Note: the PDK is modified. The flow below ran on ASAP7 with modified .lib files, in which the cells' delays, pin capacitances and power were randomly rescaled. The results are therefore not those of the original ASAP7. The other PDK files (.lef, .gds, wire RC) are unchanged.

--- src/rtl/pe_ctrl_pkg.sv ---
// Shared definitions for the PE-array sequencer and the PE array itself:
// state encoding, control-vector bit positions and MAC pipeline depth.
package pe_ctrl_pkg;

  typedef enum logic [2:0] {
    S_IDLE,
    S_LOAD_WT,
    S_LOAD_IF,
    S_MAC,
    S_DRAIN,
    S_DONE
  } state_t;

  // pe_mux_ctrl fields
  localparam int MUX_ACTN_IN = 0;
  localparam int MUX_WT_IN   = 1;
  localparam int MUX_ADD_IN  = 2;
  localparam int MUX_PE_OUT  = 3;

  // pe_compute_ctrl fields
  localparam int CMP_MULT_EN   = 0;
  localparam int CMP_ADD_EN    = 1;
  localparam int CMP_ACC_CLR   = 2;
  localparam int CMP_MULT_LOAD = 3;
  localparam int CMP_ACC_WR_EN = 4;

  // Cycles from operand load to the first accumulator write
  localparam int MAC_PIPE_DEPTH = 2;

endpackage

--- src/rtl/pe_row_sweep.sv ---
// Row pointer with one-hot decode; steps through rows 0..N-1 and wraps to 0.
module pe_row_sweep #(
  parameter int N = 5,
  parameter int W = (N > 1) ? $clog2(N) : 1
) (
  input  logic         clk,
  input  logic         rst,
  input  logic         clear,
  input  logic         advance,
  output logic [W-1:0] row,
  output logic [N-1:0] onehot
);

  always_ff @(posedge clk) begin
    if (rst || clear) begin
      row <= '0;
    end else if (advance) begin
      row <= (row == W'(N - 1)) ? '0 : row + 1'b1;
    end
  end

  always_comb begin
    onehot = '0;
    for (int unsigned i = 0; i < N; i++) begin
      onehot[i] = (row == W'(i));
    end
  end

endmodule

--- src/rtl/pe_array_ctrl.sv ---
// Tile sequencer for the PE array: weight load, then per pass activation
// load, fixed-length MAC window and row-by-row drain.
module pe_array_ctrl
  import pe_ctrl_pkg::*;
#(
  parameter int Y_DIM  = 5,
  parameter int MAX_K  = 5,
  parameter int PASS_W = 8
) (
  input  logic              clk,
  input  logic              rst,
  input  logic              start,
  input  logic              abort,
  input  logic [3:0]        cfg_filt_size,
  input  logic [PASS_W-1:0] cfg_num_pass,
  input  logic              feed_valid,
  output logic              feed_ready,
  input  logic              drain_ready,
  output logic [3:0]        pe_mux_ctrl,
  output logic [4:0]        pe_compute_ctrl,
  output logic              pe_wt_rf_wr_en,
  output logic [Y_DIM-1:0]  pe_if_rf_wr_en,
  output logic [Y_DIM-1:0]  pe_of_rf_wr_en,
  output logic              busy,
  output logic              done,
  output logic              cfg_err
);

  localparam int IF_W  = $clog2(Y_DIM * MAX_K);
  localparam int ROW_W = (Y_DIM > 1) ? $clog2(Y_DIM) : 1;

  state_t            state;
  logic [3:0]        k_q;
  logic [4:0]        kk_q;
  logic [IF_W-1:0]   if_last_q;
  logic [PASS_W-1:0] pass_last_q;
  logic [PASS_W-1:0] pass_cnt;
  logic [4:0]        wt_cnt;
  logic [IF_W-1:0]   if_cnt;
  logic [3:0]        row_beat;
  logic [5:0]        mac_cnt;
  logic [5:0]        mac_last;
  logic              cfg_err_q;
  logic              cfg_legal;

  logic              sweep_clear;
  logic              sweep_adv;
  logic [ROW_W-1:0]  row;
  logic [Y_DIM-1:0]  row_onehot;

  assign cfg_legal = (cfg_filt_size != 4'd0) && (cfg_filt_size <= 4'(MAX_K))
                     && (cfg_num_pass != '0);
  assign mac_last  = {1'b0, kk_q} + 6'(MAC_PIPE_DEPTH - 1);

  // One pointer serves both phases: it wraps to row 0 at the end of LOAD_IF,
  // so DRAIN always starts from the first row.
  assign sweep_clear = abort || (state == S_IDLE);
  assign sweep_adv   = ((state == S_LOAD_IF) && feed_valid && (row_beat == k_q - 4'd1))
                    || ((state == S_DRAIN) && drain_ready);

  pe_row_sweep #(
    .N (Y_DIM),
    .W (ROW_W)
  ) u_row_sweep (
    .clk     (clk),
    .rst     (rst),
    .clear   (sweep_clear),
    .advance (sweep_adv),
    .row     (row),
    .onehot  (row_onehot)
  );

  always_ff @(posedge clk) begin
    if (rst) begin
      state       <= S_IDLE;
      k_q         <= '0;
      kk_q        <= '0;
      if_last_q   <= '0;
      pass_last_q <= '0;
      pass_cnt    <= '0;
      wt_cnt      <= '0;
      if_cnt      <= '0;
      row_beat    <= '0;
      mac_cnt     <= '0;
      cfg_err_q   <= 1'b0;
    end else begin
      cfg_err_q <= 1'b0;
      if (abort) begin
        state    <= S_IDLE;
        pass_cnt <= '0;
        wt_cnt   <= '0;
        if_cnt   <= '0;
        row_beat <= '0;
        mac_cnt  <= '0;
      end else begin
        case (state)
          S_IDLE: begin
            if (start) begin
              if (cfg_legal) begin
                k_q         <= cfg_filt_size;
                kk_q        <= 5'(cfg_filt_size * cfg_filt_size);
                if_last_q   <= IF_W'(Y_DIM * cfg_filt_size - 1);
                pass_last_q <= cfg_num_pass - 1'b1;
                state       <= S_LOAD_WT;
              end else begin
                cfg_err_q <= 1'b1;
              end
            end
          end
          S_LOAD_WT: begin
            if (feed_valid) begin
              if (wt_cnt == kk_q - 5'd1) begin
                wt_cnt <= '0;
                state  <= S_LOAD_IF;
              end else begin
                wt_cnt <= wt_cnt + 1'b1;
              end
            end
          end
          S_LOAD_IF: begin
            if (feed_valid) begin
              row_beat <= (row_beat == k_q - 4'd1) ? '0 : row_beat + 1'b1;
              if (if_cnt == if_last_q) begin
                if_cnt <= '0;
                state  <= S_MAC;
              end else begin
                if_cnt <= if_cnt + 1'b1;
              end
            end
          end
          S_MAC: begin
            if (mac_cnt == mac_last) begin
              mac_cnt <= '0;
              state   <= S_DRAIN;
            end else begin
              mac_cnt <= mac_cnt + 1'b1;
            end
          end
          S_DRAIN: begin
            if (drain_ready && (row == ROW_W'(Y_DIM - 1))) begin
              if (pass_cnt < pass_last_q) begin
                pass_cnt <= pass_cnt + 1'b1;
                state    <= S_LOAD_IF;
              end else begin
                pass_cnt <= '0;
                state    <= S_DONE;
              end
            end
          end
          S_DONE:  state <= S_IDLE;
          default: state <= S_IDLE;
        endcase
      end
    end
  end

  always_comb begin
    feed_ready      = 1'b0;
    pe_mux_ctrl     = '0;
    pe_compute_ctrl = '0;
    pe_wt_rf_wr_en  = 1'b0;
    pe_if_rf_wr_en  = '0;
    pe_of_rf_wr_en  = '0;
    busy            = (state != S_IDLE);
    done            = (state == S_DONE);
    cfg_err         = cfg_err_q;
    case (state)
      S_LOAD_WT: begin
        feed_ready             = 1'b1;
        pe_mux_ctrl[MUX_WT_IN] = 1'b1;
        pe_wt_rf_wr_en         = feed_valid;
      end
      S_LOAD_IF: begin
        feed_ready               = 1'b1;
        pe_mux_ctrl[MUX_ACTN_IN] = 1'b1;
        pe_if_rf_wr_en           = row_onehot & {Y_DIM{feed_valid}};
      end
      S_MAC: begin
        if (mac_cnt == 6'd0) begin
          pe_compute_ctrl[CMP_ACC_CLR]   = 1'b1;
          pe_compute_ctrl[CMP_MULT_LOAD] = 1'b1;
        end
        if ((mac_cnt != 6'd0) && (mac_cnt <= {1'b0, kk_q})) begin
          pe_compute_ctrl[CMP_MULT_EN] = 1'b1;
        end
        if (mac_cnt >= 6'(MAC_PIPE_DEPTH)) begin
          pe_compute_ctrl[CMP_ADD_EN]    = 1'b1;
          pe_compute_ctrl[CMP_ACC_WR_EN] = 1'b1;
          pe_mux_ctrl[MUX_ADD_IN]        = 1'b1;
        end
      end
      S_DRAIN: begin
        pe_mux_ctrl[MUX_PE_OUT] = 1'b1;
        pe_of_rf_wr_en          = row_onehot & {Y_DIM{drain_ready}};
      end
      default: ;
    endcase
  end

endmodule

--- config.mk ---
export PLATFORM = asap7
export DESIGN_NAME = pe_array_ctrl
export DESIGN_NICKNAME = d
export VERILOG_FILES = /design/src/rtl/pe_ctrl_pkg.sv /design/src/rtl/pe_row_sweep.sv /design/src/rtl/pe_array_ctrl.sv
export SDC_FILE = /design/constraint.sdc
export NUM_CORES = 1
export LEC_CHECK = 0
export BUFFER_PORTS_ARGS = -buffer_cell BUFx2_ASAP7_75t_R
export CAP_MARGIN = 10
export CORE_ASPECT_RATIO = 1.5
export CORE_UTILIZATION = 60
export CORNER = TC
export DETAILED_ROUTE_END_ITERATION = 10
export PLACE_DENSITY_LB_ADDON = 0.05
export SYNTH_ARGS = -nofsm -noshare
export SYNTH_HDL_FRONTEND = slang
export SYNTH_SLANG_ARGS = --single-unit
export TC_NLDM_LIB_FILES = /design/modified/asap7sc7p5t_AO_RVT_TT_nldm_211120.lib /design/modified/asap7sc7p5t_INVBUF_RVT_TT_nldm_220122.lib /design/modified/asap7sc7p5t_OA_RVT_TT_nldm_211120.lib /design/modified/asap7sc7p5t_SIMPLE_RVT_TT_nldm_211120.lib /design/modified/asap7sc7p5t_SEQ_RVT_TT_nldm_220123.lib
--- constraint.sdc ---
# times in ps, capacitances in fF
create_clock -name clk -period 570 [get_ports clk]
set_input_delay 28.5 -clock clk [delete_from_list [all_inputs] [get_ports clk]]
set_output_delay 28.5 -clock clk [all_outputs]
set_load 1 [all_outputs]
--- asap7_excerpts/config.mk ---
# From asap7/config.mk (excerpt)
# The design's config.mk overrides what is set with ?=.
export DONT_USE_CELLS          = *x1p*_ASAP7* *xp*_ASAP7*
export DONT_USE_CELLS          += SDF* ICG*
export IO_PLACER_H             ?= M4
export IO_PLACER_V             ?= M5
export MIN_ROUTING_LAYER       ?= M2
export MIN_CLK_ROUTING_LAYER   ?= M4
export MAX_ROUTING_LAYER       ?= M7
--- asap7_excerpts/tech.lef ---
# From asap7/lef/asap7_tech_1x_201209.lef (excerpt)
LAYER M1
  TYPE ROUTING ;
  DIRECTION VERTICAL ;
  PITCH 0.036 ;
  WIDTH 0.018 ;
END M1
LAYER M2
  TYPE ROUTING ;
  DIRECTION HORIZONTAL ;
  WIDTH 0.018 ;
  PITCH 0.045 0.036 ;
END M2
LAYER M3
  TYPE ROUTING ;
  DIRECTION VERTICAL ;
  PITCH 0.036 ;
  WIDTH 0.018 ;
END M3
LAYER M4
  TYPE ROUTING ;
  DIRECTION HORIZONTAL ;
  PITCH 0.048 ;
  WIDTH 0.024 ;
END M4
LAYER M5
  TYPE ROUTING ;
  DIRECTION VERTICAL ;
  PITCH 0.048 ;
  WIDTH 0.024 ;
END M5
LAYER M6
  TYPE ROUTING ;
  DIRECTION HORIZONTAL ;
  PITCH 0.064 ;
  WIDTH 0.032 ;
END M6
LAYER M7
  TYPE ROUTING ;
  DIRECTION VERTICAL ;
  PITCH 0.064 ;
  WIDTH 0.032 ;
  TYPE ROUTING ;
  DIRECTION VERTICAL ;
END M7
# From asap7/lef/asap7sc7p5t_28_R_1x_220121a.lef (excerpt)
SITE asap7sc7p5t
  CLASS CORE ;
  SIZE 0.054 BY 0.270 ;
END asap7sc7p5t
--- asap7_excerpts/setRC.tcl ---
# From asap7/setRC.tcl (excerpt)
# Resistance in kohm and capacitance in fF, per um of wire. Final timing uses extracted values instead.
set_layer_rc -layer M2 -resistance 4.62311E-02 -capacitance 1.84542E-01
set_layer_rc -layer M3 -resistance 3.63251E-02 -capacitance 1.53955E-01
set_layer_rc -layer M4 -resistance 2.03083E-02 -capacitance 1.89434E-01
set_layer_rc -layer M5 -resistance 1.93005E-02 -capacitance 1.71593E-01
set_layer_rc -layer M6 -resistance 1.18619E-02 -capacitance 1.76146E-01
set_layer_rc -layer M7 -resistance 1.25311E-02 -capacitance 1.47030E-01
set_wire_rc -signal -resistance 3.23151E-02 -capacitance 1.73323E-01
set_wire_rc -clock -resistance 5.13971E-02 -capacitance 1.44549E-01
--- asap7_excerpts/modified/cells.lib ---
/* modified .lib: these are not the original PDK's values */
/* An excerpt, not the whole library; the values are the modified ones that the flow read. It holds,
   for a selection of cell families, the type with the most instances after synthesis of run 1. Some
   cells of the worst setup path after synthesis of run 1 are included. Delay tables are given for
   some arcs of that path, cut to the rows and columns near its slews and loads. Further tables are
   examples, with their first few index points only. Units and nominal conditions, the same in each
   file, are given once. Everything else is left out. */
/* /design/modified/asap7sc7p5t_AO_RVT_TT_nldm_211120.lib (modified) */
library (asap7sc7p5t_AO_RVT_TT_nldm_211120) {
  delay_model : table_lookup;
  capacitive_load_unit (1,ff);
  leakage_power_unit : "1pW";
  time_unit : "1ps";
  voltage_unit : "1V";
  nom_voltage : 0.7;
  lu_table_template (delay_template_7x7_x1) {
    variable_1 : input_net_transition;
    variable_2 : total_output_net_capacitance;
  }
  cell (AO21x1_ASAP7_75t_R) {
    area : 0.08748;
    leakage_power () {
      value : 116.48;
    }
    pin (Y) {
      direction : output;
      function : "(A1 * A2) + (B)";
      max_capacitance : 46.08;
      timing () {
        related_pin : "A1";
        timing_sense : positive_unate;
        timing_type : combinational;
        cell_rise (delay_template_7x7_x1) {
          index_1 ("5, 10, 20");
          index_2 ("0.72, 1.44");
          values ( \
            "21.7088, 25.9696", \
            "23.1512, 27.41", \
            "25.8009, 30.0642" \
          );
        }
      }
    }
    pin (A1) {
      direction : input;
      capacitance : 0.633868;
    }
    pin (A2) {
      direction : input;
      capacitance : 0.649823;
    }
    pin (B) {
      direction : input;
      capacitance : 0.65064;
    }
  }
}
/* /design/modified/asap7sc7p5t_INVBUF_RVT_TT_nldm_220122.lib (modified) */
library (asap7sc7p5t_INVBUF_RVT_TT_nldm_211120) {
  lu_table_template (delay_template_7x7_x1) {
    variable_1 : input_net_transition;
    variable_2 : total_output_net_capacitance;
  }
  cell (BUFx2_ASAP7_75t_R) {
    area : 0.0729;
    leakage_power () {
      value : 100.955;
    }
    pin (Y) {
      direction : output;
      function : "A";
      max_capacitance : 92.16;
    }
    pin (A) {
      direction : input;
      capacitance : 0.790733;
    }
  }
  cell (BUFx6f_ASAP7_75t_R) {
    area : 0.1458;
    pin (Y) {
      direction : output;
      function : "A";
      max_capacitance : 184.32;
      timing () {
        related_pin : "A";
        timing_sense : positive_unate;
        timing_type : combinational;
        cell_rise (delay_template_7x7_x1) {
          index_1 ("40, 80, 160");
          index_2 ("5.76, 11.52, 23.04");
          values ( \
            "30.7255, 35.5704, 44.5869", \
            "38.5376, 43.4668, 52.4949", \
            "48.931, 54.1112, 63.1694" \
          );
        }
      }
    }
    pin (A) {
      direction : input;
      capacitance : 1.78025;
    }
  }
  cell (INVx1_ASAP7_75t_R) {
    area : 0.04374;
    leakage_power () {
      value : 49.1124;
    }
    pin (Y) {
      direction : output;
      function : "!A";
      max_capacitance : 46.08;
      timing () {
        related_pin : "A";
        timing_sense : negative_unate;
        timing_type : combinational;
        cell_rise (delay_template_7x7_x1) {
          index_1 ("5, 10, 20");
          index_2 ("0.72, 1.44");
          values ( \
            "7.66694, 10.9238", \
            "9.65629, 12.8936", \
            "12.8685, 16.9481" \
          );
        }
      }
    }
    pin (A) {
      direction : input;
      capacitance : 0.855501;
    }
  }
}
/* /design/modified/asap7sc7p5t_OA_RVT_TT_nldm_211120.lib (modified) */
library (asap7sc7p5t_OA_RVT_TT_nldm_211120) {
  lu_table_template (delay_template_7x7_x1) {
    variable_1 : input_net_transition;
    variable_2 : total_output_net_capacitance;
  }
  cell (OA211x2_ASAP7_75t_R) {
    area : 0.11664;
    leakage_power () {
      value : 177.46;
    }
    pin (Y) {
      direction : output;
      function : "(A1 * B * C) + (A2 * B * C)";
      max_capacitance : 92.16;
    }
    pin (A1) {
      direction : input;
      capacitance : 0.556425;
    }
    pin (A2) {
      direction : input;
      capacitance : 0.589275;
    }
    pin (B) {
      direction : input;
      capacitance : 0.448946;
    }
    pin (C) {
      direction : input;
      capacitance : 0.461078;
    }
  }
  cell (OA21x2_ASAP7_75t_R) {
    area : 0.10206;
    pin (Y) {
      direction : output;
      function : "(A1 * B) + (A2 * B)";
      max_capacitance : 92.16;
      timing () {
        related_pin : "A2";
        timing_sense : positive_unate;
        timing_type : combinational;
        cell_rise (delay_template_7x7_x1) {
          index_1 ("5, 10, 20, 40");
          index_2 ("1.44, 2.88");
          values ( \
            "24.1767, 28.5103", \
            "25.9115, 30.2466", \
            "29.5962, 33.9709", \
            "35.9403, 40.375" \
          );
        }
      }
    }
    pin (A1) {
      direction : input;
      capacitance : 0.63234;
    }
    pin (A2) {
      direction : input;
      capacitance : 0.666776;
    }
    pin (B) {
      direction : input;
      capacitance : 0.652826;
    }
  }
}
/* /design/modified/asap7sc7p5t_SIMPLE_RVT_TT_nldm_211120.lib (modified) */
library (asap7sc7p5t_SIMPLE_RVT_TT_nldm_211120) {
  lu_table_template (delay_template_7x7_x1) {
    variable_1 : input_net_transition;
    variable_2 : total_output_net_capacitance;
  }
  power_lut_template (power_template_7x7_x1) {
    variable_1 : input_transition_time;
    variable_2 : total_output_net_capacitance;
  }
  cell (AND2x4_ASAP7_75t_R) {
    area : 0.1458;
    pin (Y) {
      direction : output;
      function : "(A * B)";
      max_capacitance : 184.32;
      timing () {
        related_pin : "B";
        timing_sense : positive_unate;
        timing_type : combinational;
        cell_rise (delay_template_7x7_x1) {
          index_1 ("5, 10, 20");
          index_2 ("2.88, 5.76");
          values ( \
            "28.5737, 34.0703", \
            "30.8737, 36.3514", \
            "35.767, 41.2307" \
          );
        }
      }
    }
    pin (A) {
      direction : input;
      capacitance : 1.39104;
    }
    pin (B) {
      direction : input;
      capacitance : 1.34153;
    }
  }
  cell (AND3x1_ASAP7_75t_R) {
    area : 0.08748;
    leakage_power () {
      value : 61.4636;
    }
    pin (Y) {
      direction : output;
      function : "(A * B * C)";
      max_capacitance : 46.08;
      internal_power () {
        related_pin : "C";
        rise_power (power_template_7x7_x1) {
          index_1 ("5, 10");
          index_2 ("0.72, 1.44, 2.88");
          values ( \
            "0.149994, 0.156537, 0.163569", \
            "0.145061, 0.151304, 0.158379" \
          );
        }
      }
    }
    pin (A) {
      direction : input;
      capacitance : 0.802067;
    }
    pin (B) {
      direction : input;
      capacitance : 0.7521;
    }
    pin (C) {
      direction : input;
      capacitance : 0.751114;
    }
  }
  cell (MAJx2_ASAP7_75t_R) {
    area : 0.13122;
    leakage_power () {
      value : 163.212;
    }
    pin (Y) {
      direction : output;
      function : "(A * B) + (A * C) + (B * C)";
      max_capacitance : 92.16;
      timing () {
        related_pin : "A";
        timing_sense : positive_unate;
        timing_type : combinational;
        cell_rise (delay_template_7x7_x1) {
          index_1 ("5, 10");
          index_2 ("1.44, 2.88");
          values ( \
            "24.4233, 28.7571", \
            "26.0858, 30.411" \
          );
        }
      }
    }
    pin (A) {
      direction : input;
      capacitance : 0.729094;
    }
    pin (B) {
      direction : input;
      capacitance : 1.37581;
    }
    pin (C) {
      direction : input;
      capacitance : 1.16999;
    }
  }
  cell (NAND2x1_ASAP7_75t_R) {
    area : 0.08748;
    leakage_power () {
      value : 96.7096;
    }
    pin (Y) {
      direction : output;
      function : "(!A) + (!B)";
      max_capacitance : 46.08;
      timing () {
        related_pin : "A";
        timing_sense : negative_unate;
        timing_type : combinational;
        cell_rise (delay_template_7x7_x1) {
          index_1 ("5, 10");
          index_2 ("0.72, 1.44");
          values ( \
            "11.311, 14.542", \
            "13.1808, 16.5179" \
          );
        }
      }
    }
    pin (A) {
      direction : input;
      capacitance : 1.35655;
    }
    pin (B) {
      direction : input;
      capacitance : 1.35675;
    }
  }
  cell (NOR2x1_ASAP7_75t_R) {
    area : 0.08748;
    leakage_power () {
      value : 49.2377;
    }
    pin (Y) {
      direction : output;
      function : "(!A * !B)";
      max_capacitance : 46.08;
      timing () {
        related_pin : "A";
        timing_sense : negative_unate;
        timing_type : combinational;
        cell_rise (delay_template_7x7_x1) {
          index_1 ("5, 10");
          index_2 ("0.72, 1.44");
          values ( \
            "9.68598, 12.614", \
            "11.2552, 14.2064" \
          );
        }
      }
    }
    pin (A) {
      direction : input;
      capacitance : 1.00136;
    }
    pin (B) {
      direction : input;
      capacitance : 1.01718;
    }
  }
  cell (OR3x1_ASAP7_75t_R) {
    area : 0.08748;
    leakage_power () {
      value : 114.592;
    }
    pin (Y) {
      direction : output;
      function : "(A) + (B) + (C)";
      max_capacitance : 46.08;
      timing () {
        related_pin : "A";
        timing_sense : positive_unate;
        timing_type : combinational;
        cell_rise (delay_template_7x7_x1) {
          index_1 ("5, 10, 20");
          index_2 ("0.72, 1.44");
          values ( \
            "13.7038, 16.8559", \
            "15.4298, 18.5759", \
            "18.3911, 21.5448" \
          );
        }
      }
    }
    pin (A) {
      direction : input;
      capacitance : 0.67432;
    }
    pin (B) {
      direction : input;
      capacitance : 0.630491;
    }
    pin (C) {
      direction : input;
      capacitance : 0.630817;
    }
  }
  cell (XNOR2x2_ASAP7_75t_R) {
    area : 0.16038;
    leakage_power () {
      value : 193.96;
    }
    pin (Y) {
      direction : output;
      function : "(A * B) + (!A * !B)";
      max_capacitance : 92.16;
      timing () {
        related_pin : "A";
        timing_sense : positive_unate;
        timing_type : combinational;
        when : "B";
        cell_rise (delay_template_7x7_x1) {
          index_1 ("5, 10, 20");
          index_2 ("1.44, 2.88");
          values ( \
            "18.0987, 21.1532", \
            "19.053, 22.107", \
            "20.911, 23.9549" \
          );
        }
      }
      internal_power () {
        related_pin : "B";
        when : "!A";
        rise_power (power_template_7x7_x1) {
          index_1 ("5, 10, 20");
          index_2 ("1.44, 2.88, 5.76");
          values ( \
            "0.494588, 0.502504, 0.510283", \
            "0.490589, 0.498177, 0.505672", \
            "0.484701, 0.492289, 0.50021" \
          );
        }
      }
    }
    pin (A) {
      direction : input;
      capacitance : 1.11855;
    }
    pin (B) {
      direction : input;
      capacitance : 1.0814;
    }
  }
}
/* /design/modified/asap7sc7p5t_SEQ_RVT_TT_nldm_220123.lib (modified) */
library (asap7sc7p5t_SEQ_RVT_TT_nldm_220123) {
  lu_table_template (delay_template_7x7) {
    variable_1 : input_net_transition;
    variable_2 : total_output_net_capacitance;
  }
  power_lut_template (passive_power_template_7x1) {
    variable_1 : input_transition_time;
  }
  cell (DFFHQNx1_ASAP7_75t_R) {
    area : 0.2916;
    leakage_power () {
      value : 234.332;
    }
    pin (QN) {
      direction : output;
      function : "IQN";
      max_capacitance : 46.08;
      timing () {
        related_pin : "CLK";
        timing_sense : non_unate;
        timing_type : rising_edge;
        cell_rise (delay_template_7x7) {
          index_1 ("5, 10");
          index_2 ("5.76, 11.52, 23.04");
          values ( \
            "89.063, 117.897, 173.593", \
            "91.175, 120.009, 175.7" \
          );
        }
      }
    }
    pin (CLK) {
      direction : input;
      capacitance : 0.598167;
      internal_power () {
        when : "(!D * !QN)";
        fall_power (passive_power_template_7x1) {
          index_1 ("5, 10, 20");
          values ( \
            "0.900924, 0.895536, 0.886274" \
          );
        }
      }
    }
    pin (D) {
      direction : input;
      capacitance : 0.704116;
    }
    ff (IQN,IQNN) {
      clocked_on : "CLK";
      next_state : "!D";
    }
  }
}
The following results are with the modified .lib, not the original.
Cells and area after synthesis of run 1, for the excerpt's cell types
{"cell_type": "DFFHQNx1", "count": 55, "total_area_um2": 16.038}
{"cell_type": "INVx1", "count": 40, "total_area_um2": 1.750}
{"cell_type": "AND3x1", "count": 37, "total_area_um2": 3.237}
{"cell_type": "NAND2x1", "count": 22, "total_area_um2": 1.925}
{"cell_type": "OA211x2", "count": 21, "total_area_um2": 2.449}
{"cell_type": "AO21x1", "count": 21, "total_area_um2": 1.837}
{"cell_type": "XNOR2x2", "count": 20, "total_area_um2": 3.208}
{"cell_type": "OA21x2", "count": 20, "total_area_um2": 2.041}
{"cell_type": "OR3x1", "count": 16, "total_area_um2": 1.400}
{"cell_type": "NOR2x1", "count": 14, "total_area_um2": 1.225}
{"cell_type": "BUFx2", "count": 13, "total_area_um2": 0.948}
{"cell_type": "BUFx6f", "count": 4, "total_area_um2": 0.583}
{"cell_type": "MAJx2", "count": 4, "total_area_um2": 0.525}
{"cell_type": "AND2x4", "count": 2, "total_area_um2": 0.292}
{"cell_type": "types not in the excerpt (26)", "count": 126, "total_area_um2": 15.236}
{"cell_type": "all cells", "count": 415, "total_area_um2": 52.692}

Slew, load and delay along the worst setup path after synthesis of run 1
OpenSTA, ideal clock, no wires.
{"block": "synth_launch", "path_type": "reg-to-reg", "launch_clock_arrival_ps": 0.0}
{"cell_type": "DFFHQNx1", "arc": "CLK to QN", "edges": "rise to rise", "in_slew_ps": 0.0, "load_fF": 8.57, "cell_delay_ps": 101.0, "out_arrival_ps": 101.0}
{"cell_type": "AND3x4", "arc": "A to Y", "edges": "rise to rise", "in_slew_ps": 102.6, "load_fF": 4.55, "cell_delay_ps": 73.4, "out_arrival_ps": 174.5}
{"cell_type": "AND4x2", "arc": "C to Y", "edges": "rise to rise", "in_slew_ps": 31.1, "load_fF": 4.57, "cell_delay_ps": 75.7, "out_arrival_ps": 250.2}
{"cell_type": "BUFx6f", "arc": "A to Y", "edges": "rise to rise", "in_slew_ps": 47.1, "load_fF": 7.49, "cell_delay_ps": 33.6, "out_arrival_ps": 283.8}
{"cell_type": "AND2x4", "arc": "B to Y", "edges": "rise to rise", "in_slew_ps": 18.5, "load_fF": 3.48, "cell_delay_ps": 36.2, "out_arrival_ps": 319.9}
{"cell_type": "AND3x1", "arc": "B to Y", "edges": "rise to rise", "in_slew_ps": 19.9, "load_fF": 0.67, "cell_delay_ps": 39.9, "out_arrival_ps": 359.8}
{"cell_type": "OA21x2", "arc": "A2 to Y", "edges": "rise to rise", "in_slew_ps": 19.0, "load_fF": 0.70, "cell_delay_ps": 27.0, "out_arrival_ps": 386.8}
{"block": "synth_capture", "arrival_ps": 386.8, "required_time_ps": 545.4, "setup_slack_ps": 158.6}

The following results are with the modified .lib, not the original.
==> results_dict.tcl, run 1 <==
set metrics [dict create \
    skew_ps 6.291 \
    min_period_ps 488.9 \
    clk_path_buf_depth 2 \
    synth_comb_area_leader "simple AND/OR/NAND/NOR gates" \
    synthesis.area_um2 52.69 \
    yosysWarningCount 1 \
    r2r_end "kk_q[3]$_SDFFE_PP0P_" \
    dp_slack_ps 103.7 \
    cts_root_buf "BUFx4" \
    synth_compound_area_share_pct 23.30 \
    viasPerCell 6.974 \
    wirelength_um 961 \
    setup_violations 0 \
    startpoint "state[2]$_SDFFE_PP0P_" \
    critical_path_arrival_ps 460 \
    die_w_um 9.651 \
    synth_fa_ha_area_share_pct 0.9961 \
    top_layer "M5" \
    dpl_cell_area_um2 56.25 \
    fp.dieH_um 13.48 \
    regArea_um2 16.04 \
    initial_core_util_pct 61.03 \
    hpwl_um 744.2 \
    final_max_slew_viol_count 0 \
    diodes 0 \
    holdPathStages 3 \
    place_congestion 0.5625 \
    synth.yosys.seq_area_share_pct 30.44 \
    fmax_mhz 2045 \
    ir_drop_uv 2136 \
    worst_pin_slew_ps 260.1 \
    final_cell_mix "DFFHQNx1 (55), BUFx2 (46), INVx1 (40)" \
    worstSetupPathType "reg2out" \
    cts_sinks 55 \
    crit_path_end_kind "output pin" \
    cts_buffers 5 \
    cts_tree "built" \
    portBuffers 41 \
    setup-tns-final_ps 0 \
    grt_overflow 0 \
    io_pins 42 \
    comb_power_share_pct 15.7 \
    power.leakage_nw 49.67 \
    setup_slack_ps 81.10 \
    nets 465 \
    route.m4.wl_um 66 \
    post-cts-setup-buffers 0 \
    rsz0062_at_grt "false" \
    holdCritPathClass "in2reg" \
    pwr_density_cell_nw_per_um2 5679 \
    drc 0 \
    first_global_vias 3508 \
    layout-drive-gt1-share_pct 39.51 \
    vias 3710 \
    die-area_um2 130.1 \
    swShare_pct 21.79 \
    final_area_um2 57.58 \
    area.growth.synth_to_final_pct 9.270 \
    drt_pass1_iterations 4 \
    synth_xor_area_share_pct 9.436 \
    clk-insertion-delay-late_ps 75 \
    worstHoldStart "rst" \
    cts-resized-gates 0 \
    finalPower_w 0.0003270 \
    htreeDepth 2 \
    rows 42 \
    cap_violations 0 \
    synth_nets 433 \
    worst-r2r-setup-slack_ps 102 \
    period_share_pct 85.77 \
    p_int_w 0.0002557 \
    clkPwrFrac_pct 27.3 \
    drt-m2-wl_um 363 \
    layout_commonest_cell "DFFHQNx1" \
    critical_path.max_fanout 9 \
    grt_start_max_net_pins 32 \
    syn_avg_cell_area_um2 0.1270 \
    cts.clk_slew.worst_paths_ps 39 \
    multi_input_area_um2 32.76 \
    grt_usage_pct 9.431 \
    fillers 481 \
    p_seq_share_pct 57.0 \
    synth_cell_types 40 \
    core-area_um2 86.34 \
    switchingPower_w 0.00007125 \
    drtIter0Drc 46 \
    synth-simple-area-share_pct 28.44 \
    cp.required_ps 542 \
    slew_headroom_pct 18.72 \
    ff2ff_path_depth 5 \
    grt_pass1_wl_um 1576 \
    detail_route.wl_per_cell_um 1.806 \
    ys_seq_elements 55 \
    syn_inst 415 \
    ant_nets 0 \
    postLayoutCoreUtil_pct 66.68 \
    r2r-start "state[1]$_SDFFE_PP0P_" \
    dr_wl_m3_um 516 \
    startpoint_type "flop" \
    status "finished clean" \
    hold_viol 0 \
    hold_path_end "kk_q[4]$_SDFFE_PP0P_" \
]
Yosys cell counts (all sizes together):
| cell | n | area (µm²) |
|---|---|---|
| AND3 | 39 | 3.645 |
| OA22 | 1 | 0.1458 |
| OA211 | 21 | 2.449 |
| OAI21 | 10 | 1.166 |
| BUF | 22 | 1.968 |
| AOI21 | 8 | 0.9331 |
| AO21 | 22 | 1.939 |
| OR4 | 6 | 0.6124 |
| AO31 | 2 | 0.4666 |
| MAJ | 4 | 0.5249 |
| NOR2 | 14 | 1.225 |
| AND4 | 19 | 1.954 |
| NOR3 | 3 | 0.4811 |
| AOI211 | 4 | 0.6998 |
| OA31 | 2 | 0.4374 |
| NAND3 | 1 | 0.1604 |
| AND2 | 23 | 2.129 |
| OR3 | 16 | 1.400 |
| OA21 | 20 | 2.041 |
| AO22 | 5 | 0.6561 |
| NAND2 | 23 | 2.070 |
| OA222 | 2 | 0.3499 |
| OR2 | 7 | 0.6124 |
| OR5 | 4 | 0.4666 |
| AO211 | 1 | 0.2333 |
| AND5 | 2 | 0.2333 |
| AO32 | 3 | 0.3499 |
| XOR2 | 11 | 1.764 |
| INV | 43 | 1.925 |
| AOI221 | 2 | 0.4082 |
| XNOR2 | 20 | 3.208 |
| DFFHQN | 55 | 16.04 |
sequential cells by signal (all words and copies together), names as in the netlist:
register,count
mac_cnt,6
k_q,4
row_beat,4
if_cnt,5
u_row_sweep.row,3
pass_cnt,8
pass_last_q,8
wt_cnt,5
state,3
kk_q,3
cfg_err,1
if_last_q,5
area by class of cell:
type / count / share of cell area [%]
clock buffers: 7 / 1.545
clock inverters: 1 / 0.1266
inverters: 43 / 3.343
multi-input cells: 295 / 56.90
flip-flops and latches: 55 / 27.86
well taps: 84 / 4.254
repair buffers: 47 / 5.976
metal layers:
metal	up-vias	GRT usage [%]
M4	19	2.432
M1	1529	-
M7	-	0
M3	154	20.86
M5	0	2.165
M6	0	0
M2	2008	19.98
critical path: stages, from the launching register on:
cell and delay, ps:
DFFHQNx1 114, INVx2 39, AND3x1 88, AND2x2 65
AND4x1 52, BUFx2 26
power groups by stage:
stage	Combinational, W	Sequential, W	Clock, W
2_1_floorplan	0.0000440	0.000194	0
3_3_place_gp	0.0000501	0.000195	0
3_5_place_dp	0.0000505	0.000195	0
4_1_cts	0.0000512	0.000187	0.0000897
5_1_grt	0.0000532	0.000187	0.0000929
6_report	0.0000513	0.000187	0.0000892
worst max path at each step:
| stage | endpoint | slack (ps) | cells after the start |
|---|---|---|---|
| final | pe_of_rf_wr_en[0] | 81 | 5 |
| after detailed placement | kk_q[3]$_SDFFE_PP0P_ | 104 | 5 |
| after global placement | kk_q[3]$_SDFFE_PP0P_ | 113 | 5 |
| after floorplan | kk_q[3]$_SDFFE_PP0P_ | 159 | 6 |
| after global routing | pe_of_rf_wr_en[0] | 62 | 5 |
| after CTS | pe_of_rf_wr_en[0] | 78 | 5 |
stage by stage:
stage / cells / hold slack [ps]
final: 532 / 3.288
after detailed placement: 519 / 70.55
after global placement: 519 / 69.49
after global routing: 532 / 1.701
after CTS: 531 / 1.587
after floorplan: 415 / 36.38
what timing repair did:
| item | in CTS | in global routing |
|---|---|---|
| hold endpoints to repair | 10 | 1 |
| endpoints found under the setup margin | 0 | 0 |
| hold buffers | 4 | 1 |
cell families (layout without fill, tap and decap cells):
logic type | count (synthesis) | after routing
buf+inv | 65 | 98
simple gates | 157 | 157
fa+ha+maj | 4 | 4
compound gates | 103 | 103
xor+xnor | 31 | 31
flops | 55 | 55
Note: power is estimated with default switching activity, not from simulation.
==> inputs of run 2 (changes only) <==
Settings changed: CORE_MARGIN set to 1, CORE_UTILIZATION 60 to 38, SKIP_CTS_REPAIR_TIMING set to 1.
The following results are with the modified .lib, not the original.
==> run 2 against run 1 <==
Compared with the run above: via count barely moved; combinational power is essentially flat; register-to-register slack got worse by 7 ps; sequential power is essentially flat; count of clock-buffer cells in the layout fell by 2; critical path depth unchanged; sequential share of layout area fell by 0.26 points; total power shrank 3.5%.
==> results_dict.tcl, run 2 (synthesized netlist as in run 1, its figures left out) <==
set metrics [dict create \
    grt_usage_pct 6.975 \
    initial_core_util_pct 38.52 \
    first_global_vias 3485 \
    ant_nets 0 \
    use_m3_pct 15.37 \
    fp.dieH_um 16.42 \
    grt_pass1_wl_um 1708 \
    cap_violations 0 \
    drt_pass1_iterations 3 \
    ir_drop_uv 1648 \
    nets 466 \
    drtIter0Drc 106 \
    final_cell_mix "DFFHQNx1 (55), BUFx2 (47), INVx1 (40)" \
    final_area_um2 58.12 \
    status "finished clean" \
    worst_pin_slew_ps 262.7 \
    use_m2_pct 15.15 \
    vias 3713 \
    final_max_slew_viol_count 0 \
    setup-tns-final_ps 0 \
    hpwl_um 822.7 \
    clk_path_buf_depth 2 \
    slew_headroom_pct 17.91 \
    setup_violations 0 \
    regArea_um2 16.04 \
    skew_ps 6.292 \
    die-area_um2 190.7 \
    layout-drive-gt1-share_pct 39.64 \
    rows 53 \
    min_period_ps 503.4 \
    cts_tree "built" \
    area.growth.synth_to_final_pct 10.29 \
    portBuffers 41 \
    cp.required_ps 542 \
    cts.clk_slew.worst_paths_ps 44 \
    holdCritPathClass "in2reg" \
    top_usage_layer "M3" \
    dpl_cell_area_um2 56.89 \
    hold_viol 0 \
    cts_sinks 55 \
    diodes 0 \
    detail_route.wl_per_cell_um 1.937 \
    worstSetupPathType "reg2out" \
    period_share_pct 88.32 \
    startpoint_type "flop" \
    use_m4_pct 1.554 \
    pwr_density_cell_nw_per_um2 5431 \
    grt_overflow 0 \
    cts_buffers 5 \
    grt_start_max_net_pins 32 \
    die_w_um 11.61 \
    layout_commonest_cell "DFFHQNx1" \
    cts_root_buf "BUFx4" \
    fillers 745 \
    finalPower_w 0.0003157 \
    drc 0 \
    rsz0062_at_grt "false" \
    viasPerCell 6.690 \
    place_congestion 0.5413 \
    multi_input_area_um2 32.76 \
    critical_path.max_fanout 9 \
    crit_path_end_kind "output pin" \
    io_pins 42 \
    largest_registers "pass_cnt x8, pass_last_q x8, mac_cnt x6" \
    wirelength_um 1075 \
    power.leakage_nw 49.56 \
    core-area_um2 136.8 \
    critical_path_arrival_ps 475 \
    htreeDepth 2 \
    clk-insertion-delay-late_ps 75 \
    fmax_mhz 1986 \
]
[run 2: changes by cell type in the layout (fill, tap and decap cells not counted), sizes merged]
cell,delta
INV,+2
BUF,-1
[run 2: cell type report]
type / instances / share of cell area [%]
Clock inverter: 3 / 0.4767
Multi-Input combinational cell: 295 / 56.37
Tap cell: 106 / 5.319
Timing Repair Buffer: 48 / 6.046
Sequential cell: 55 / 27.60
Clock buffer: 5 / 0.8781
Inverter: 43 / 3.312
[run 2: metrics by stage]
step           hold slack [ps]  utilization (%)  std cells  worst slack (ps)
4_1_cts                 -20.01            42.17        549             64.70
2_1_floorplan            36.38                -        415             158.6
3_5_place_dp             71.34            41.59        541             103.3
5_1_grt                  1.650            42.49        555             50.45
6_report                 3.366            42.49        555             66.59
3_3_place_gp             71.39            41.59        541             107.2
[run 2: worst max-delay path: stages (launching register included)]
cell	delay (ps)
DFFHQNx1	119
INVx2	41
AND3x1	91
AND2x2	67
AND4x1	53
BUFx2	26
[run 2: power by group]
part | switching [W] | total, W | internal (W)
combinational | 0.0000220 | 0.0000516 | 0.0000295
clock | 0.0000505 | 0.0000775 | 0.0000270
sequential | 0.00000370 | 0.000187 | 0.000183
total | 0.0000762 | 0.000316 | 0.000239
[run 2: path summary, 6_finish.rpt]
check | end | slack (ps) | depth (start not counted) | start
worst max-delay path | pe_of_rf_wr_en[1] | 67 | 5 | state[2]$_SDFFE_PP0P_
worst min-delay path | if_last_q[4]$_SDFFE_PP0P_ | 3 | 3 | rst
worst max register to register | kk_q[3]$_SDFFE_PP0P_ | 96 | 5 | state[2]$_SDFFE_PP0P_
worst min register to register | k_q[3]$_SDFFE_PP0P_ | 84 | 2 | k_q[3]$_SDFFE_PP0P_
[run 2: per-layer routing]
metal	routed length, µm	part of all wire [%]
M4	52	4.8
M5	15	1.4
M6	0	0
M3	579	54
M2	427	40
M7	0	0
==> inputs of run 3 (changes only) <==
Settings changed: CORE_ASPECT_RATIO 1.5 to unset.
The following results are with the modified .lib, not the original.
==> run 3 against run 2 <==
Compared with the run above: routed wire length is 0.47% lower; clock skew grew 1.7 ps; cell count is 3.1% lower; clock power about the same; via count up 1.6%; critical path depth is the same; cell area shrank 0.63%; sequential power hardly changed; non-clock buffer count rose by 3; die area decreased by 0.50%; register-to-register slack better by 8 ps; flip-flop and latch count stayed put.
==> results_dict.tcl, run 3 (synthesized netlist as in run 1, its figures left out) <==
set metrics [dict create \
    top_usage_layer "M2" \
    use_m4_pct 2.403 \
    skew_ps 7.975 \
    initial_core_util_pct 38.73 \
    diodes 0 \
    worstHoldStart "abort" \
    drt_pass1_iterations 3 \
    final_max_slew_viol_count 0 \
    htreeDepth 2 \
    ff2ff_path_depth 5 \
    cap_violations 0 \
    die-area_um2 189.8 \
    wirelength_um 1070 \
    holdCritPathClass "in2reg" \
    fin_cells 538 \
    portBuffers 41 \
    slew_headroom_pct 18.58 \
    cts_buffers 5 \
    grt_overflow 0 \
    fmax_mhz 2000 \
    cts.clk_slew.worst_paths_ps 42 \
    layout-drive-gt1-share_pct 40.04 \
    area.growth.synth_to_final_pct 9.602 \
    cts_sinks 55 \
    clk_path_buf_depth 2 \
    power.leakage_nw 49.71 \
    ant_nets 0 \
    io_pins 42 \
    core-area_um2 136.0 \
    cp.required_ps 542 \
    first_global_vias 3446 \
    min_period_ps 500.1 \
    die_w_um 13.78 \
    worst-r2r-setup-slack_ps 104 \
    hold_path_end "u_row_sweep.row[0]$_SDFFE_PP0P_" \
    setup-tns-final_ps 0 \
    fin_hold_ws_ps 1.387 \
    holdPathStages 4 \
    layout_commonest_cell "DFFHQNx1" \
    use_m2_pct 16.30 \
    final_cell_mix "DFFHQNx1 (55), BUFx2 (50), INVx1 (40)" \
    critical_path.max_fanout 9 \
    ir_drop_uv 1676 \
    cts_tree "built" \
    fp.dieH_um 13.78 \
    viasPerCell 7.009 \
    place_congestion 0.5146 \
    dp_cells 521 \
    largest_registers "pass_cnt x8, pass_last_q x8, mac_cnt x6" \
    grt_usage_pct 6.899 \
    grt_pass1_wl_um 1702 \
    worst_pin_slew_ps 260.5 \
    status "finished clean" \
    drtIter0Drc 54 \
    r2r-start "state[1]$_SDFFE_PP0P_" \
    detail_route.wl_per_cell_um 1.989 \
    nets 469 \
    vias 3771 \
    period_share_pct 87.73 \
    setup_violations 0 \
    rows 43 \
    crit_path_end_kind "output pin" \
    pwr_density_cell_nw_per_um2 5476 \
    clk-insertion-delay-late_ps 80 \
    r2r_end "kk_q[3]$_SDFFE_PP0P_" \
    hpwl_um 801.6 \
    use_m3_pct 13.39 \
    startpoint_type "flop" \
    cts_root_buf "BUFx4" \
    hold_viol 0 \
    worstSetupPathType "reg2out" \
    grt_start_max_net_pins 32 \
    rsz0062_at_grt "false" \
    drc 0 \
    critical_path_arrival_ps 472 \
]
run 3: layer usage:
metal / share of wire, % / routed length, µm / vias to the layer above
M6: 0 / 0 / 0
M7: 0 / 0 / -
M1: - / - / 1537
M4: 5.9 / 63 / 22
M2: 45 / 479 / 2074
M5: 1.5 / 16 / 0
M3: 48 / 511 / 138
run 3: critical path, stage by stage (launching register included):
cell      delay, ps
DFFHQNx1        116
INVx2            42
AND3x1           88
AND2x2           66
AND4x1           54
BUFx2            27
run 3: worst max path at each step:
stage	startpoint	endpoint	slack, ps	cells past startpoint
6_report	state[2]$_SDFFE_PP0P_	pe_of_rf_wr_en[1]	70	5
2_1_floorplan	state[2]$_SDFFE_PP0P_	kk_q[3]$_SDFFE_PP0P_	159	6
3_3_place_gp	state[1]$_SDFFE_PP0P_	kk_q[3]$_SDFFE_PP0P_	107	5
5_1_grt	state[2]$_SDFFE_PP0P_	pe_of_rf_wr_en[1]	50	5
3_5_place_dp	state[2]$_SDFFE_PP0P_	kk_q[3]$_SDFFE_PP0P_	104	5
4_1_cts	state[2]$_SDFFE_PP0P_	pe_of_rf_wr_en[1]	68	5
run 3: cell type report:
cell class	count	area, µm²
clock buffer	5	0.5103
sequential	55	16.04
inverter	43	1.925
multi-input combinational	295	32.76
tap	86	2.508
timing repair buffer	51	3.732
clock inverter	3	0.2770
fill	709	78.29
run 3: report_power, final:
| part | leakage [nW] | switching, W | total (W) | internal (W) |
|---|---|---|---|---|
| clock network | 0.761 | 0.0000506 | 0.0000776 | 0.0000270 |
| registers | 12.3 | 0.00000362 | 0.000187 | 0.000183 |
| logic | 36.6 | 0.0000223 | 0.0000521 | 0.0000298 |
| total | 49.7 | 0.0000765 | 0.000316 | 0.000240 |
run 3: through the flow:
step	util [%]	instance area, µm²	total power, W	worst slack (ps)
after floorplan	-	52.69	0.0002380	158.6
after global placement	41.39	56.31	0.0002458	107.3
after detailed placement	41.39	56.31	0.0002458	103.9
after CTS	41.97	57.10	0.0003166	67.51
after global routing	42.45	57.75	0.0003237	49.92
final	42.45	57.75	0.0003163	69.93
